`config.mk`:
```
export PLATFORM = asap7
export DESIGN_NAME = dct_transpose_ctrl_flat
export DESIGN_NICKNAME = d
export VERILOG_FILES = /design/src/rtl/dct_transpose_ctrl_pkg.sv /design/src/rtl/dct_transpose_ctrl_if.sv /design/src/rtl/dct_transpose_ctrl_addr_gen.sv /design/src/rtl/dct_transpose_ctrl.sv /design/src/flat_wrapper.sv
export SDC_FILE = /design/constraint.sdc
export NUM_CORES = 1
export LEC_CHECK = 0
export BUFFER_PORTS_ARGS = -buffer_cell BUFx2_ASAP7_75t_R
export CAP_MARGIN = 5
export CELL_PAD_IN_SITES_DETAIL_PLACEMENT = 0
export CELL_PAD_IN_SITES_GLOBAL_PLACEMENT = 1
export CORE_UTILIZATION = 27
export CORNER = TC
export DETAILED_ROUTE_END_ITERATION = 10
export PLACE_DENSITY = 0.79
export SLEW_MARGIN = 0
export SYNTH_ARGS = -nofsm -noshare
export SYNTH_HDL_FRONTEND = slang
export SYNTH_HIERARCHICAL = 1
export SYNTH_MINIMUM_KEEP_SIZE = 0
export SYNTH_SLANG_ARGS = --single-unit
export TNS_END_PERCENT = 50
```
`constraint.sdc`:
```
# times in ps, capacitances in fF
create_clock -name clk -period 330 [get_ports clk]
set_input_delay 49.5 -clock clk [delete_from_list [all_inputs] [get_ports clk]]
set_output_delay 49.5 -clock clk [all_outputs]
set_load 1 [all_outputs]
```
`src/rtl/dct_transpose_ctrl_pkg.sv`:
```
// Shared constants and state encoding for the DCT transpose buffer controller.
// Consumed by the controller, its address generator and the column-stage reorder.
package dct_pkg;

  localparam int DCT_DW       = 33;
  localparam int DCT_BLK_LOG2 = 3;
  localparam int DCT_BLK_SIZE = 64;
  localparam int DCT_AW       = 2 * DCT_BLK_LOG2;

  typedef enum logic [1:0] {
    EMPTY  = 2'd0,
    STREAM = 2'd1,
    DRAIN  = 2'd2
  } dct_state_e;

  typedef logic [DCT_AW-1:0] dct_addr_t;

endpackage

```
`src/rtl/dct_transpose_ctrl_if.sv`:
```
// Sample stream, transposed stream and buffer port bundle of the transpose controller.
// slave = controller side, master = environment (row DCT, column DCT, buffer).
interface dct_transpose_ctrl_if #(
  parameter int DW = 33,
  parameter int AW = 6
);

  logic          in_vld;
  logic [DW-1:0] in_data;
  logic          in_rdy;
  logic          flush;
  logic          out_vld;
  logic [DW-1:0] out_data;
  logic          out_sop;
  logic          out_eop;
  logic          buf_wea;
  logic [AW-1:0] buf_addra;
  logic [DW-1:0] buf_din;
  logic [DW-1:0] buf_dout;
  logic          ovf_err;

  modport slave (
    input  in_vld, in_data, flush, buf_dout,
    output in_rdy, out_vld, out_data, out_sop, out_eop,
    output buf_wea, buf_addra, buf_din, ovf_err
  );

  modport master (
    output in_vld, in_data, flush, buf_dout,
    input  in_rdy, out_vld, out_data, out_sop, out_eop,
    input  buf_wea, buf_addra, buf_din, ovf_err
  );

endinterface

```
`src/rtl/dct_transpose_ctrl_addr_gen.sv`:
```
// Block counter to buffer address map: mode 0 row-major, mode 1 column-major.
// Shared with the column-stage output reorder.
module dct_tp_addr_gen
  import dct_pkg::*;
#(
  parameter int N_LOG2 = DCT_BLK_LOG2
) (
  input  logic [2*N_LOG2-1:0] cnt_i,
  input  logic                mode_i,
  output logic [2*N_LOG2-1:0] addr_o
);

  assign addr_o = mode_i
    ? {cnt_i[N_LOG2-1:0], cnt_i[2*N_LOG2-1:N_LOG2]}
    : cnt_i;

endmodule

```
`src/rtl/dct_transpose_ctrl.sv`:
```
// In-place transpose controller for the single-port DCT block buffer.
// Optional input-overflow flag built when DCT_TP_OVF_CHK_EN is defined.
module dct_transpose_ctrl
  import dct_pkg::*;
#(
  parameter int DW     = DCT_DW,
  parameter int N_LOG2 = DCT_BLK_LOG2
) (
  input  logic                clk,
  input  logic                rst_n,
  dct_transpose_ctrl_if.slave io
);

  localparam int AW = 2 * N_LOG2;
  localparam logic [AW-1:0] CNT_LAST = '1;

  dct_state_e    state_q, state_d;
  logic [AW-1:0] cnt_q, cnt_d;
  logic          mode_q, mode_d;
  logic          full_q, full_d;
  logic          pend_q, pend_d;
  logic [AW-1:0] addr_q;
  logic [AW-1:0] map_addr;
  logic          vld_q, sop_q, eop_q;

  logic accept, drain, access, last, rd_vld;

  dct_tp_addr_gen #(.N_LOG2(N_LOG2)) u_addr (
    .cnt_i  (cnt_q),
    .mode_i (mode_q),
    .addr_o (map_addr)
  );

  assign drain  = (state_q == DRAIN);
  assign accept = io.in_vld & ~drain;
  assign access = accept | drain;
  assign last   = (cnt_q == CNT_LAST);
  // a read is only meaningful while a previous block is held
  assign rd_vld = (accept & full_q) | drain;

  assign io.in_rdy   = ~drain;
  assign io.buf_wea  = accept;
  assign io.buf_din  = io.in_data;
  assign io.buf_addra = access ? map_addr : addr_q;

  assign io.out_vld  = vld_q;
  assign io.out_sop  = sop_q;
  assign io.out_eop  = eop_q;
  assign io.out_data = io.buf_dout;

  always_comb begin
    state_d = state_q;
    cnt_d   = cnt_q;
    mode_d  = mode_q;
    full_d  = full_q;
    pend_d  = pend_q;
    if (access) cnt_d = cnt_q + 1'b1;
    unique case (state_q)
      EMPTY: begin
        if (accept && last) begin
          mode_d  = ~mode_q;
          full_d  = 1'b1;
          state_d = STREAM;
        end
      end
      STREAM: begin
        if (accept && last) begin
          mode_d = ~mode_q;
          if (pend_q || io.flush) begin
            state_d = DRAIN;
            pend_d  = 1'b0;
          end
        end else if (io.flush) begin
          if (cnt_q == '0 && !accept) state_d = DRAIN;
          else                        pend_d  = 1'b1;
        end
      end
      DRAIN: begin
        if (last) begin
          full_d  = 1'b0;
          state_d = EMPTY;
        end
      end
      default: state_d = EMPTY;
    endcase
  end

  always_ff @(posedge clk or negedge rst_n) begin
    if (!rst_n) begin
      state_q <= EMPTY;
      cnt_q   <= '0;
      mode_q  <= 1'b0;
      full_q  <= 1'b0;
      pend_q  <= 1'b0;
      addr_q  <= '0;
      vld_q   <= 1'b0;
      sop_q   <= 1'b0;
      eop_q   <= 1'b0;
    end else begin
      state_q <= state_d;
      cnt_q   <= cnt_d;
      mode_q  <= mode_d;
      full_q  <= full_d;
      pend_q  <= pend_d;
      addr_q  <= io.buf_addra;
      vld_q   <= rd_vld;
      sop_q   <= rd_vld & (cnt_q == '0);
      eop_q   <= rd_vld & last;
    end
  end

`ifdef DCT_TP_OVF_CHK_EN
  logic ovf_q;

  always_ff @(posedge clk or negedge rst_n) begin
    if (!rst_n)                    ovf_q <= 1'b0;
    else if (io.in_vld && drain)   ovf_q <= 1'b1;
  end

  assign io.ovf_err = ovf_q;
`else
  assign io.ovf_err = 1'b0;
`endif

endmodule
```
`src/flat_wrapper.sv`:
```
// flat-port wrapper written by rule: the top's interface ports become plain ports
module dct_transpose_ctrl_flat import dct_pkg::*;
#(
  parameter int DW     = DCT_DW,
  parameter int N_LOG2 = DCT_BLK_LOG2
)
  (clk, rst_n, io_in_vld, io_in_data, io_flush, io_buf_dout, io_in_rdy, io_out_vld, io_out_data, io_out_sop, io_out_eop, io_buf_wea, io_buf_addra, io_buf_din, io_ovf_err);
  dct_transpose_ctrl_if #(.DW(DW)) io_i ();
  input  logic clk;
  input  logic rst_n;
  input wire logic [$bits(io_i.in_vld)-1:0] io_in_vld;
  input wire logic [$bits(io_i.in_data)-1:0] io_in_data;
  input wire logic [$bits(io_i.flush)-1:0] io_flush;
  input wire logic [$bits(io_i.buf_dout)-1:0] io_buf_dout;
  output wire logic [$bits(io_i.in_rdy)-1:0] io_in_rdy;
  output wire logic [$bits(io_i.out_vld)-1:0] io_out_vld;
  output wire logic [$bits(io_i.out_data)-1:0] io_out_data;
  output wire logic [$bits(io_i.out_sop)-1:0] io_out_sop;
  output wire logic [$bits(io_i.out_eop)-1:0] io_out_eop;
  output wire logic [$bits(io_i.buf_wea)-1:0] io_buf_wea;
  output wire logic [$bits(io_i.buf_addra)-1:0] io_buf_addra;
  output wire logic [$bits(io_i.buf_din)-1:0] io_buf_din;
  output wire logic [$bits(io_i.ovf_err)-1:0] io_ovf_err;
  assign io_i.in_vld = io_in_vld;
  assign io_i.in_data = io_in_data;
  assign io_i.flush = io_flush;
  assign io_i.buf_dout = io_buf_dout;
  assign io_in_rdy = io_i.in_rdy;
  assign io_out_vld = io_i.out_vld;
  assign io_out_data = io_i.out_data;
  assign io_out_sop = io_i.out_sop;
  assign io_out_eop = io_i.out_eop;
  assign io_buf_wea = io_i.buf_wea;
  assign io_buf_addra = io_i.buf_addra;
  assign io_buf_din = io_i.buf_din;
  assign io_ovf_err = io_i.ovf_err;
  dct_transpose_ctrl #(.DW(DW), .N_LOG2(N_LOG2)) u_core (.clk(clk), .rst_n(rst_n), .io(io_i));
endmodule
```
=== Word level (Yosys, flattened, before mapping) ===
Cells that the tools add are included.

* $add $sub $neg: 1
* Equality and inequality tests: 10
* Multiplexer cells: 16
* Bitwise gates (word level): 8
* Reductions and logical operators: 13

{| class="wikitable"
|+ Operator list
! cell !! number
|-
| $mux 2 || 6
|-
| $mux 6 || 2
|-
| $add 6x1->6 const B || 1
|-
| $eq 6x6->1 const B || 1
|-
| $logic_not 6->1 || 1
|-
| $mux 1 || 6
|-
| $pmux 2 s3 || 1
|-
| $reduce_and 5->1 || 1
|-
| $and 1x1->1 || 4
|-
| $ne 2x1->1 const B || 2
|-
| $ne 2x2->1 const B || 2
|-
| $reduce_and 4->1 || 1
|-
| $reduce_bool 2->1 || 2
|-
| $ne 3x1->1 const B || 1
|-
| $ne 3x2->1 const B || 1
|-
| $ne 3x3->1 const B || 1
|-
| $reduce_and 3->1 || 1
|-
| $eq 2x1->1 const B || 1
|-
| $eq 2x2->1 const B || 1
|-
| $logic_and 1x1->1 || 2
|-
| $logic_not 2->1 || 1
|-
| $not 1->1 || 2
|-
| $or 1x1->1 || 2
|-
| $pmux 1 s2 || 1
|-
| other kinds (4) || 4
|}

* Bits in registers: 20
* Input port bits: 70
* Output and inout bits: 78
* Word-level logic and storage cells: 57

=== Depth between registers and ports, before layout ===
Gate-level depths: netlist of the first run.

* Word-level depth: 9
* Gate-level depth with buffers: 5
* Mapped depth without buffers: 5

=== By module ===
The synthesis of the first run kept the hierarchy.

{| class="wikitable"
|+ By module, submodules not included
! module !! times used !! cells an instance !! area an instance (um2) !! seq. area each (um2)
|-
| dct_transpose_ctrl || 1 || 162 || 19.654 || 7.582
|-
| dct_tp_addr_gen || 1 || 13 || 1.196 || 0.000
|}

=== Worst setup path before layout of the first run ===
No wires, ideal clock.

* Kind: register to output
* From: register u_core.state_q[1]
* To: output io_buf_addra[0]
* Arrival: 197.1 ps
* Required time: 280.5 ps
* Slack: 83.4 ps
* Cell stages (with the launch flop): 6
* Buffers on the path: 1
* Cells stage by stage: DFFASRHQNx1 -> INVx1 -> AO21x1 -> BUFx2 -> NAND2x1 -> OAI21x1

* Longest elaborated chain between the ends: 5

{| class="wikitable"
|+ Ends and longest elaborated chain
! what !! RTL line !! RTL
|-
| start: declaration || dct_transpose_ctrl.sv:17 || <nowiki>dct_state_e state_q, state_d;</nowiki>
|-
| start signal: assignment || dct_transpose_ctrl.sv:100 || <nowiki>state_q <= state_d;</nowiki>
|-
| $eq 2x2->1 * || dct_transpose_ctrl.sv:34 || <nowiki>assign drain = (state_q == DRAIN);</nowiki>
|-
| $not 1->1 || dct_transpose_ctrl.sv:35 || <nowiki>assign accept = io.in_vld & ~drain;</nowiki>
|-
| $and 1x1->1 || dct_transpose_ctrl.sv:35 ||
|-
| $or 1x1->1 * || dct_transpose_ctrl.sv:36 || <nowiki>assign access = accept | drain;</nowiki>
|-
| $mux 6 * || dct_transpose_ctrl.sv:44 || <nowiki>assign io.buf_addra = access ? map_addr : addr_q;</nowiki>
|-
| end: declaration || flat_wrapper.sv:21 || <nowiki>output wire logic [$bits(io_i.buf_addra)-1:0] io_buf_addra;</nowiki>
|}

Every way passes the cells marked *; elsewhere a longest branch is shown, timed or not.

=== Final worst setup path of the first run ===
* From: register u_core.cnt_q[3]
* To: output io_buf_addra[0]

* Longest elaborated chain between the ends: 2

{| class="wikitable"
|+ Ends and longest elaborated chain
! what !! RTL line !! RTL
|-
| start: declaration || dct_transpose_ctrl.sv:18 || <nowiki>logic [AW-1:0] cnt_q, cnt_d;</nowiki>
|-
| start signal: assignment || dct_transpose_ctrl.sv:101 || <nowiki>cnt_q <= cnt_d;</nowiki>
|-
| $mux 6 || dct_transpose_ctrl_addr_gen.sv:14 || <nowiki>? {cnt_i[N_LOG2-1:0], cnt_i[2*N_LOG2-1:N_LOG2]}</nowiki>
|-
| named net u_core.map_addr[0] || dct_transpose_ctrl.sv:23 || <nowiki>logic [AW-1:0] map_addr;</nowiki>
|-
| $mux 6 || dct_transpose_ctrl.sv:44 ||
|}

The timed path passes the listed nets, and every way through them passes these cells.

==> results, run 1 <==
- The flow ran to the end, and the final reports show no timing, DRC or antenna violations.
- The tree is rooted in a BUFx2_ASAP7_75t_R.
- The remaining global-route overflow is 0.
- The peak ir drop on the vdd network is around 2.6 mV.
- The maximum clock skew at final layout is about 4.4 ps.
- The area share of fa/ha/maj cells after synthesis is 0%.
- The clock drives 20 sinks.
- Synthesis instantiated 29 different standard cells from the library.
- After technology mapping, the gate count stands at about 180.
- For this configuration, the core starts out at a cell density of 27.58%.
- The number of buffer and inverter instances along the worst setup path is 2.
- In this run the static leakage power is 12.43 nW.
- The die is about 11 um tall.
- The cell family with the largest share of critical-path delay is flip-flops.
- The slowest stage of the critical path is the DFFASRHQNx1_ASAP7_75t_R cell.
- The slew at the pin closest to its max-slew limit is around 87 ps.
- The clock slew seen by the registers of the worst setup and hold paths is approximately 36 ps.
- The endpoint kind of the worst setup timing path is an output pin.
- The remaining antenna violation count is 0.
- The first global-routing pass estimated 493 um of wire.
- The endpoint required time on the critical path is between 200 and 300 ps.
- The average via count per standard cell is just under 6.
- Setup violations remaining at the end of the flow were counted as 0.
- The number of primary I/O pins is ~150.
- The clock latency on the worst-skew pair is about 47 ps.
- The worst setup path startpoint is u_core/cnt_q[3]$_DFFE_PN0P_.
- Global routing used under 10% of the available M3 tracks.
- The overall die area is about 120 um2.
- The die boundary width is approximately 11 um.
- In this design, the stage delay of the slowest critical-path cell is around 86 ps.
- After synthesis the cells add up to ~21 um2.
- The tightest min-delay check is of the input port to async pin type.
- The longest clock path from root to sink contains 2 buffers.
- The worst register-to-register path has a depth of 4.
- The number of global-route vias before repair came to approximately 1,100.
- The largest area contributor in the netlist is DFFASRHQNx1_ASAP7_75t_R.
- The highest clock rate is 3.178 GHz.
- The total wire length is approximately 300 um.
- Leaving out fill and tap cells, the most frequent cells in the layout are 20 x DFFASRHQNx1_ASAP7_75t_R, 20 x TIEHIx1_ASAP7_75t_R, 17 x BUFx2_ASAP7_75t_R.
- In the routed design, unresolved DRC markers number 0.
- Entering global routing, the biggest net connects 21 pins.
- For this block, wires on M2 add up to 114 um.
- During synthesis, Yosys emitted a total of 34 warnings.
- The simple-gate share of the synthesized area is 17.34%.
- The synthesized area divided by synthesized cell count is about 0.12 um2.
- The number of max-cap violations is 0.
- The final critical path time including I/O delays and setup is ~310 ps.
- The routed design uses around 20 um of M4 wire.
- Counting the fill cells in the layout gives between 300 and 400.
- After synthesis, flip-flops and latches occupy a little over a third of the total area.
- The final hold slack is roughly 5.6 ps.
- The number of max-slew violations in the final report is 0.
- Ranked by total cell area, the synthesized netlist is headed by DFFASRHQNx1_ASAP7_75t_R 36%, BUFx2_ASAP7_75t_R 24%, AO21x2_ASAP7_75t_R 3.9%.
- The final-report hold violation count came to 0.
- After layout, the worst path uses 95.35% of the clock period.
- For this run, global-route usage on M2 was measured as around 7.4%.
- The largest family of logic cells by synthesized area is buffers and inverters.
- The number of buffers inserted by post-CTS setup repair is 0.
- TritonCTS built the clock tree.
- The number of vias after detailed routing is 1,209.
- The repair_antennas step left the layout with diodes totalling 0.
- The reg-to-reg setup timing slack is 72 ps.
- The critical path goes through INVx1 -> AND2x2 -> AO21x2 -> NAND2x1 -> OAI21x1 -> BUFx2.
- The first routing iteration left 11 violations.
- The floorplan row count is 32.
- Routability-driven placement finished with a final weighted congestion of 0.5057.
- Setup total negative slack on the finished layout was measured at 0 ps.
- Dividing total power by cell area gives a power density of 15,670 nW/um2.
- The M3 wire length is ~130 um.
- Headroom to the max-slew limit came out at around 73%.
- In this run the critical register-to-register path is captured at u_core/state_q[1]$_DFFE_PN0P_.
- The deepest level of the CTS H-tree is 1.
- The count of buffers inserted at the top-level ports is 14.
- Of the post-synthesis cell area, the dominant cell type holds a little over a third.
- The worst setup path is launched from a flop.
- The worst setup path is of the flop to output pin kind.
- The xor and xnor fraction of the mapped netlist area is around 4.7%.
- The count of TritonRoute iterations in the first routing pass is 3.
- Dividing the detail-routed wire length by the instance count gives roughly 1.5 um.
- Setup repair after global routing left no endpoint under its margin.
- In the final layout, the share of cells above drive strength 1 is around two fifths.
- In this run the critical register-to-register path is launched from u_core/cnt_q[3]$_DFFE_PN0P_.
- The global routing usage summed across all routing layers is roughly 3.4%.
- In this run the worst path has a maximum fanout of 7.
- The placed wire-length estimate is 221.9 um.
- From synthesis to final layout, the design area changed by -4.544%.
- The M4 track utilization from global routing is 0.7843%.
- Data on the critical path arrives at its endpoint at 265 ps.
- The synthesized netlist devotes between 10% and 20% of its cell area to compound gates.
- The number of register bits inferred by synthesis is 20.
- The number of clock buffers added by TritonCTS is 3.
- The region available for standard cell placement spans between 70 and 80 um2.
- The most crowded layer after global routing is M2.
- In the final design database the tool counted 215 nets.
==> metrics by stage <==
step	area, um2	power (mW)	setup slack (ps)	instances	util [%]
6_report	19.90	0.3119	15.35	208	26.33
5_1_grt	19.90	0.3253	2.347	208	26.33
4_1_cts	19.90	0.3139	13.82	208	26.33
3_5_place_dp	19.49	0.2726	55.63	204	25.79
3_3_place_gp	19.49	0.2712	59.45	204	25.79
2_1_floorplan	21.68	0.2662	83.39	194	-
==> cells by family (layout without fill, tap and decap cells) <==
family / Yosys count / count (layout)
flip-flops: 20 / 20
XOR/XNOR: 6 / 6
AND/OR/NAND/NOR: 37 / 37
other: 2 / 21
AO/OA/AOI/OAI: 24 / 24
buffers and inverters: 86 / 36
==> flip-flops by register name (all words and copies together) (netlist names) <==
register / count
u_core/addr_q: 6
u_core/cnt_q: 6
u_core/full_q: 1
u_core/io.out_eop: 1
u_core/io.out_sop: 1
u_core/io.out_vld: 1
u_core/mode_q: 1
u_core/pend_q: 1
u_core/state_q: 2
==> how the worst max path moves through the flow <==
stage / endpoint / slack (ps) / cells past startpoint
floorplan: io_buf_addra[0] / 83 / 5
global placement: io_buf_addra[0] / 59 / 5
detailed placement: io_buf_addra[5] / 56 / 5
CTS: io_buf_addra[0] / 14 / 6
global route: io_buf_addra[0] / 2 / 6
finish: io_buf_addra[0] / 15 / 6
==> synthesized netlist by cell type <==
library cell             count
OR4x1_ASAP7_75t_R            3
AOI21x1_ASAP7_75t_R          1
DFFASRHQNx1_ASAP7_75t_R     20
AND4x2_ASAP7_75t_R           2
OR2x2_ASAP7_75t_R            1
TIELOx1_ASAP7_75t_R          1
INVx2_ASAP7_75t_R            3
OR3x1_ASAP7_75t_R            3
OAI22x1_ASAP7_75t_R          1
BUFx2_ASAP7_75t_R           68
AO21x1_ASAP7_75t_R           3
INVx1_ASAP7_75t_R           13
OAI21x1_ASAP7_75t_R          7
NAND2x1_ASAP7_75t_R          7
OA21x2_ASAP7_75t_R           2
OR5x1_ASAP7_75t_R            1
AND3x1_ASAP7_75t_R           1
BUFx6f_ASAP7_75t_R           2
XNOR2x1_ASAP7_75t_R          1
OR4x2_ASAP7_75t_R            3
NAND3x1_ASAP7_75t_R          1
AO32x1_ASAP7_75t_R           2
AND2x2_ASAP7_75t_R           9
OR5x2_ASAP7_75t_R            1
AO21x2_ASAP7_75t_R           8
XNOR2x2_ASAP7_75t_R          5
AND4x1_ASAP7_75t_R           3
TIEHIx1_ASAP7_75t_R          1
NOR2x1_ASAP7_75t_R           2
==> cell type report <==
type | instances | area, um2 | share of cell area [%]
multi-input combinational | 67 | 7.203 | 36.19
timing repair buffer | 16 | 1.196 | 6.007
tap | 64 | 1.866 | 9.377
tie | 21 | 0.9185 | 4.615
clock buffer | 4 | 0.3937 | 1.978
inverter | 16 | 0.7436 | 3.736
sequential | 20 | 7.582 | 38.10
==> per-layer routing <==
| metal | share of wire [%] | vias to the layer above |
|---|---|---|
| M7 | 0 | - |
| M6 | 0.66 | 0 |
| M4 | 6.6 | 102 |
| M3 | 43 | 51 |
| M5 | 12 | 26 |
| M2 | 38 | 616 |
| M1 | - | 414 |
==> power by group <==
group          switching (mW)  internal, mW
logic                  0.0698        0.0740
clock network          0.0228        0.0196
registers              0.0241         0.102
==> timing repair <==
action,4_1_cts,5_1_grt
hold buffers,0,0
endpoints found under the setup margin,5,0
resized for setup,1,0
==> worst reg2reg max path, stage delays in order, from the launching register on <==
cell	delay (ps)
DFFASRHQNx1_ASAP7_75t_R	88
OR4x2_ASAP7_75t_R	66
OR5x1_ASAP7_75t_R	54
OAI22x1_ASAP7_75t_R	16
AO21x2_ASAP7_75t_R	21
No activity file was read; power rests on OpenSTA's default activity.
==> run 2, diff against run 1 <==
- SYNTH_HIERARCHICAL: 1 -> not set
- SYNTH_MINIMUM_KEEP_SIZE: 0 -> not set
==> results, run 2 <==
- Outcome: finished clean (unchanged).
- The number of max-slew violations in the final report came to 0 (unchanged).
- The net total in the final layout came to 213 (was 215).
- Cell types with the largest area share after synthesis: DFFASRHQNx1_ASAP7_75t_R 37%, BUFx2_ASAP7_75t_R 25%, OA21x2_ASAP7_75t_R 7.4% (was DFFASRHQNx1_ASAP7_75t_R 36%, BUFx2_ASAP7_75t_R 24%, AO21x2_ASAP7_75t_R 3.9%).
- The largest area contributor in the netlist is DFFASRHQNx1_ASAP7_75t_R (unchanged).
- Commonest non-fill, non-tap cells in the layout: 20 x DFFASRHQNx1_ASAP7_75t_R, 20 x TIEHIx1_ASAP7_75t_R, 17 x BUFx2_ASAP7_75t_R (unchanged).
- The count of TritonRoute iterations in the first routing pass is 4 (was 3).
- The M4 track utilization from global routing is 1.911% (was 0.7843%).
- The clock latency on the worst-skew pair was 47 ps (about the same).
- The fill cell total of the finished layout came to 361 (was 372).
- The number of placed cells counting well taps was 199 (was 204).
- The remaining global-route overflow is 0 (unchanged).
- The classification of the worst-slack hold path is input port to async pin (unchanged).
- The CTS tree is done (unchanged).
- The global routing usage summed across all routing layers came to 2.916% (was 3.381%).
- The count of buffers inserted at the top-level ports is 14 (unchanged).
- The endpoint kind of the worst setup timing path is an output pin (unchanged).
- Most instantiated cells after synthesis: 71 x BUFx2_ASAP7_75t_R, 20 x DFFASRHQNx1_ASAP7_75t_R, 15 x INVx1_ASAP7_75t_R, 15 x OA21x2_ASAP7_75t_R, 12 x NAND2x1_ASAP7_75t_R (was 68 x BUFx2_ASAP7_75t_R, 20 x DFFASRHQNx1_ASAP7_75t_R, 13 x INVx1_ASAP7_75t_R).
- The die boundary height is 10.73 um (was 10.79 um).
- The total wire length is 284 um (was 302 um).
- Registers with the most flip-flops: u_core.addr_q: 6 flops, u_core.cnt_q: 6 flops, u_core.state_q: 2 flops (was u_core/addr_q: 6 flops, u_core/cnt_q: 6 flops, u_core/state_q: 2 flops).
- The maximum net fanout on the critical path is 8 (was 7).
- The M3 routing resource usage after global routing is 5.307% (was 5.668%).
- The quantity of hold-fixing buffers added after cts came to 0 (unchanged).
- The synthesized area divided by synthesized cell count is 0.1181 um2 (was 0.1191 um2).
- The count of cell types in the netlist came to 24 (was 29).
- The remaining antenna violation count is 0 (unchanged).
- The final setup violation count is 0 (unchanged).
- The most numerous cell in the Yosys netlist is BUFx2_ASAP7_75t_R (unchanged).
- The post-route setup TNS is 0 ps (unchanged).
- The highest clock rate was 3.197 GHz (was 3.178 GHz).
- The final critical path time including I/O delays and setup came to 312.8 ps (was 314.6 ps).
- The count of mapped cells out of synthesis is 174 (was 175).
- The placed wire-length estimate came to 204 um (was 221.9 um).
- The first-pass GRT wire length is 425 um (was 493 um).
- The average via count per standard cell was 5.505 (was 5.813).
- The deepest level of the CTS H-tree is 1 (unchanged).
- The worst setup path startpoint was u_core.state_q[0]$_DFFE_PN0P_ (was u_core/cnt_q[3]$_DFFE_PN0P_).
- The deepest clock path buffer count was 2 (unchanged).
- The total leakage power is 12.02 nW (was 12.43 nW).
- The routability-driven placement congestion ratio is 0.5220 (was 0.5057).
- The clock slew seen by the registers of the worst setup and hold paths is 36 ps (about the same).
- The relative slew slack is 63.44% (was 72.80%).
- The area share of the largest cell type after synthesis is 36.88% (was 36.36%).
- The number of primary I/O pins came to 148 (unchanged).
- The clock root buffer is BUFx2_ASAP7_75t_R (unchanged).
- The endpoint required time on the critical path was 281 ps (about the same).
- The most crowded layer after global routing is M2 (unchanged).
- The routed wire length per instance is 1.379 um (was 1.452 um).
- The critical path arrival is 263 ps (was 265 ps).
- The share of post-route cells with drive strength above 1 is 36.62% (was 38.19%).
- The initial cell density of the core is 27.37% (was 27.58%).
- The peak ir drop on the vdd network is 2.861 mV (was 2.642 mV).
- The slowest stage cell on the critical path is DFFASRHQNx1_ASAP7_75t_R (unchanged).
- The overall die area is 115.0 um2 (was 116.4 um2).
- The origin of the critical flop-to-flop path is u_core.state_q[0]$_DFFE_PN0P_ (was u_core/cnt_q[3]$_DFFE_PN0P_).
- The largest stage delay on the critical path is 73 ps (was 86 ps).
- Worst path cell trace: INVx1 -> OA21x2 -> NAND2x1 -> OA21x2 -> BUFx2 (was INVx1 -> AND2x2 -> AO21x2 -> NAND2x1 -> OAI21x1 -> BUFx2).
- The total clock sinks is 20 (unchanged).
- The maximum clock skew at final layout is 5.118 ps (was 4.354 ps).
- In this design, the critical path's most frequently occurring cell is OA21x2_ASAP7_75t_R.
- The number of buffer and inverter instances along the worst setup path was 2 (unchanged).
- The area of all sequential standard cells came to 7.582 um2 (unchanged).
- The die boundary width is 10.73 um (was 10.79 um).
- The pin count of the biggest net entering global routing is 21 (unchanged).
- The slew at the pin closest to its max-slew limit is 117.0 ps (was 87.04 ps).
- The path type of the worst setup path was flop to output pin (unchanged).
- The netlist area before placement came to 20.56 um2 (was 20.85 um2).
- The number of vias after detailed routing is 1,134 (was 1,209).
- The number of register bits inferred by synthesis is 20 (unchanged).
- The power density over the cells is 16,530 nW/um2 (was 15,670 nW/um2).
- The number of DRC violations after detailed routing is 0 (unchanged).
- The clock buffer count from CTS was 3 (unchanged).
- The number of global-route vias before repair is 974 (was 1,051).
- The part of the cycle the worst path needs came to 94.77% (was 95.35%).
- The sort of element at the start of the critical path was a flop (unchanged).
- The most used flip-flop cell after synthesis is DFFASRHQNx1_ASAP7_75t_R (unchanged).
- The M2 track demand over resource in global routing is 5.601% (was 7.359%).
- The share of flip-flops with an asynchronous set or reset is 100.0% (unchanged).
- The final non-filler cell total is 206 (was 208).
- The sequential fraction of the synthesis area is 36.88% (was 36.36%).
- The DRC violation total after the first TritonRoute iteration is 13 (was 11).
- The number of max-cap violations was 0 (unchanged).
- The final-report hold violation count was 0 (unchanged).
- The cell family with the largest share of critical-path delay is flip-flops (unchanged).
- The floorplan row count came to 32 (unchanged).
- The area of the placeable core is 75.12 um2 (was 75.58 um2).
- The area used by multi-input combinational logic is 7.071 um2 (was 7.203 um2).
- The synthesis-to-layout area growth is -4.256% (was -4.544%).
- The number of antenna cells inserted is 0 (unchanged).
- The count of yosys warnings during synthesis came to 1 (was 34).
- Unrepaired setup endpoints after global routing: false (unchanged).
-- run 2: layout make-up --
cell class	instances	share of cell area [%]
Inverter	15	3.333
Tap cell	64	9.481
Timing Repair Buffer	16	6.074
Multi-Input combinational cell	66	35.93
Clock buffer	4	2.000
Tie cell	21	4.667
Sequential cell	20	38.52
-- run 2: path summary, 6_finish.rpt --
check                                                 to  slack [ps]  cells after the start
setup / recovery                         io_buf_addra[3]          17                      5
hold / removal               u_core.cnt_q[0]$_DFFE_PN0P_           7                      1
setup reg to reg             u_core.cnt_q[3]$_DFFE_PN0P_          78                      5
hold reg to reg              u_core.io.out_vld$_DFF_PN0_          63                      1
max in group asynchronous    u_core.cnt_q[2]$_DFFE_PN0P_         297                      1
min in group clk           u_core.state_q[1]$_DFFE_PN0P_          31                      3
-- run 2: stage by stage --
| step | setup WS (ps) | hold slack (ps) | cell area (um2) | power, mW | utilization (%) |
|---|---|---|---|---|---|
| CTS | 2.788 | 7.302 | 19.41 | 0.3261 | 25.83 |
| global placement | 65.66 | 65.16 | 19.01 | 0.2851 | 25.31 |
| finish | 17.25 | 6.872 | 19.68 | 0.3254 | 26.20 |
| floorplan | 65.31 | 28.34 | 21.39 | 0.2767 | - |
| global route | 3.463 | 6.098 | 19.68 | 0.3381 | 26.20 |
| detailed placement | 62.44 | 65.08 | 19.01 | 0.2859 | 25.31 |
-- run 2: metal layers --
metal / vias to the layer above / part of all wire (%) / wire (um)
M5: 24 / 6.7 / 19
M1: 397 / - / -
M2: 541 / 33 / 95
M4: 107 / 13 / 37
M6: 0 / 0.70 / 2
M3: 65 / 45 / 128
M7: - / 0 / 0
-- run 2: report_power, final --
part | total, mW | internal (mW) | switching, mW
Sequential | 0.147 | 0.109 | 0.0378
Combinational | 0.137 | 0.0793 | 0.0579
Clock | 0.0411 | 0.0195 | 0.0215
Total | 0.325 | 0.208 | 0.117
-- run 2: cells by family (layout without fill, tap and decap cells) --
group                     after synthesis  after routing  synth area share, %
buffers and inverters                  87             35                28.79
and+or+nand+nor                        35             35                15.89
AOI/OAI and AO/OA                      24             25                13.26
DFF                                    20             20                36.88
xor gates and xnor gates                6              6                4.752
other                                   2             21               0.4255
-- run 2: timing repair --
action | in CTS | in global routing
resized for setup | 0 | 0
setup buffers | 0 | 2
setup endpoints to repair | 0 | 6
==> run 3, diff against run 2 <==
- CORE_ASPECT_RATIO: not set -> 0.7
- CTS_BUF_LIST: not set -> BUFx4_ASAP7_75t_R
==> results, run 3 (synthesis gave the netlist of run 2 again) <==
- Outcome: finished clean (unchanged).
- The number of buffer and inverter instances along the worst setup path is 2 (unchanged).
- The final non-filler cell total is 192 (was 206).
- The area of the placeable core is 72.78 um2 (was 75.12 um2).
- The first-pass GRT wire length is 458 um (was 425 um).
- The critical path arrival is 265 ps (was 263 ps).
- The total leakage power is 11.84 nW (was 12.02 nW).
- Unrepaired setup endpoints after global routing: false (unchanged).
- The endpoint kind of the worst setup timing path is an output pin (unchanged).
- The final critical path time including I/O delays and setup is 314.4 ps (was 312.8 ps).
- The global routing usage summed across all routing layers came to 3.119% (was 2.916%).
- The synthesis-to-layout area growth is -6.810% (was -4.256%).
- The clock slew seen by the registers of the worst setup and hold paths is 21 ps (was 36 ps).
- The cell family with the largest share of critical-path delay was compound AO/OA/AOI/OAI gates (was flip-flops).
- The routed wire length per instance is 1.625 um (was 1.379 um).
- The remaining global-route overflow is 0 (unchanged).
- The slowest stage cell on the critical path was DFFASRHQNx1_ASAP7_75t_R (unchanged).
- The count of TritonRoute iterations in the first routing pass is 3 (was 4).
- Worst path cell trace: INVx1 -> OA21x2 -> NAND2x1 -> OA21x2 -> BUFx2 (unchanged).
- The power density over the cells came to 16,880 nW/um2 (was 16,530 nW/um2).
- The worst slack at placement is 62.87 ps (was 62.44 ps).
- The path type of the worst setup path is flop to output pin (unchanged).
- The routability-driven placement congestion ratio is 0.4865 (was 0.5220).
- The number of vias after detailed routing is 1,161 (was 1,134).
- The initial cell density of the core is 28.25% (was 27.37%).
- The final-report hold violation count is 0 (unchanged).
- The sort of element at the start of the critical path is a flop (unchanged).
- The largest stage delay on the critical path is 69 ps (was 73 ps).
- The relative slew slack is 62.01% (was 63.44%).
- The area used by multi-input combinational logic was 7.071 um2 (unchanged).
- The post-route worst setup slack was 15.58 ps (was 17.25 ps).
- The clock root buffer is BUFx4_ASAP7_75t_R (was BUFx2_ASAP7_75t_R).
- The die boundary height was 9.300 um (was 10.73 um).
- The clock buffer count from CTS is 3 (unchanged).
- The number of global-route vias before repair came to 955 (was 974).
- The clock latency on the worst-skew pair is 52 ps (was 47 ps).
- The reg-to-reg setup timing slack came to 76 ps (was 78 ps).
- The placed wire-length estimate is 216.9 um (was 204 um).
- The slew at the pin closest to its max-slew limit is 121.6 ps (was 117.0 ps).
- The total wire length is 312 um (was 284 um).
- The die boundary width came to 12.43 um (was 10.73 um).
- The maximum net fanout on the critical path is 9 (was 8).
- The endpoint required time on the critical path came to 281 ps (about the same).
- The number of max-slew violations in the final report is 0 (unchanged).
- Commonest non-fill, non-tap cells in the layout: 20 x DFFASRHQNx1_ASAP7_75t_R, 20 x TIEHIx1_ASAP7_75t_R, 16 x OA21x2_ASAP7_75t_R (was 20 x DFFASRHQNx1_ASAP7_75t_R, 20 x TIEHIx1_ASAP7_75t_R, 17 x BUFx2_ASAP7_75t_R).
- The count of buffers inserted at the top-level ports is 14 (unchanged).
- The number of primary I/O pins is 148 (unchanged).
- The overall die area is 115.6 um2 (was 115.0 um2).
- The average via count per standard cell is 6.047 (was 5.505).
- The area of all sequential standard cells is 7.582 um2 (unchanged).
- The peak ir drop on the vdd network is 4.181 mV (was 2.861 mV).
- The total clock sinks is 20 (unchanged).
- The pin count of the biggest net entering global routing came to 21 (unchanged).
- The floorplan row count came to 26 (was 32).
- The deepest level of the CTS H-tree is 1 (unchanged).
- The final setup violation count is 0 (unchanged).
- The deepest clock path buffer count is 2 (unchanged).
- The post-route setup TNS is 0 ps (unchanged).
- The number of placed cells counting well taps was 187 (was 199).
- The share of post-route cells with drive strength above 1 is 35.71% (was 36.62%).
- Registers with the most flip-flops: u_core.addr_q: 6 flops, u_core.cnt_q: 6 flops, u_core.state_q: 2 flops (unchanged).
- The net total in the final layout is 212 (was 213).
- The fill cell total of the finished layout came to 335 (was 361).
- The number of DRC violations after detailed routing came to 0 (unchanged).
- The remaining antenna violation count was 0 (unchanged).
- The highest clock rate was 3.180 GHz (was 3.197 GHz).
- The maximum clock skew at final layout came to 2.921 ps (was 5.118 ps).
- The CTS tree is done (unchanged).
- The classification of the worst-slack hold path is input port to async pin (unchanged).
- The cell with the most instances on the worst path is OA21x2_ASAP7_75t_R (unchanged).
- The DRC violation total after the first TritonRoute iteration is 33 (was 13).
- The number of max-cap violations was 0 (unchanged).
- The part of the cycle the worst path needs came to 95.28% (was 94.77%).
- The number of antenna cells inserted is 0 (unchanged).
- The quantity of hold-fixing buffers added after cts was 0 (unchanged).
run 3: cell types whose count changed in the layout (fill, tap and decap cells not counted), sizes merged:
cell  previous run  this run
BUF             20        18
run 3: worst paths after layout:
path | startpoint | to | depth (start not counted)
max | u_core.state_q[0]$_DFFE_PN0P_ | io_buf_addra[1] | 5
min | rst_n | u_core.addr_q[4]$_DFF_PN0_ | 1
max reg2reg | u_core.cnt_q[4]$_DFFE_PN0P_ | u_core.state_q[0]$_DFFE_PN0P_ | 4
min reg2reg | u_core.addr_q[5]$_DFF_PN0_ | u_core.addr_q[5]$_DFF_PN0_ | 2
max in group asynchronous | rst_n | u_core.cnt_q[3]$_DFFE_PN0P_ | 1
min in group clk | io_in_vld | u_core.state_q[1]$_DFFE_PN0P_ | 3
run 3: per-layer routing:
layer | global-route usage [%] | part of all wire (%) | wire length (um)
M2 | 6.970 | 36 | 113
M3 | 4.655 | 40 | 125
M4 | 1.330 | 11 | 35
M5 | 1.846 | 9.6 | 30
M6 | 1.376 | 2.2 | 7
M7 | 0 | 0 | 0
run 3: worst register-to-register path, delay by kind of cell, from the launching register on:
| family | cells | stage delay, ps |
|---|---|---|
| flip-flops | 1 | 83 |
| AO/OA/AOI/OAI | 1 | 29 |
| AND/OR/NAND/NOR | 3 | 138 |
run 3: where the power goes:
group          switching, mW  internal, mW
clock network         0.0205        0.0166
logic                 0.0593        0.0791
registers             0.0381         0.110
run 3: layout make-up:
class                           instances  area share (%)
Inverter                               15           3.425
Multi-Input combinational cell         66           36.91
Timing Repair Buffer                   15           5.784
Tie cell                               21           4.795
Sequential cell                        20           39.57
Clock buffer                            3           1.598
Tap cell                               52           7.915
run 3: per-stage QoR:
stage | utilization (%) | area [um2] | power (mW) | hold slack, ps
global placement | 25.64 | 18.66 | 0.2860 | 65.48
global route | 26.32 | 19.16 | 0.3358 | 8.347
finish | 26.32 | 19.16 | 0.3234 | 5.103
floorplan | - | 21.39 | 0.2767 | 28.34
detailed placement | 25.64 | 18.66 | 0.2869 | 65.90
CTS | 26.06 | 18.97 | 0.3237 | 7.680
run 3: repair_timing:
action,in CTS,in global routing
setup buffers,0,1
endpoints found under the hold margin,0,0
resized for setup,0,0
endpoints found under the setup margin,0,6
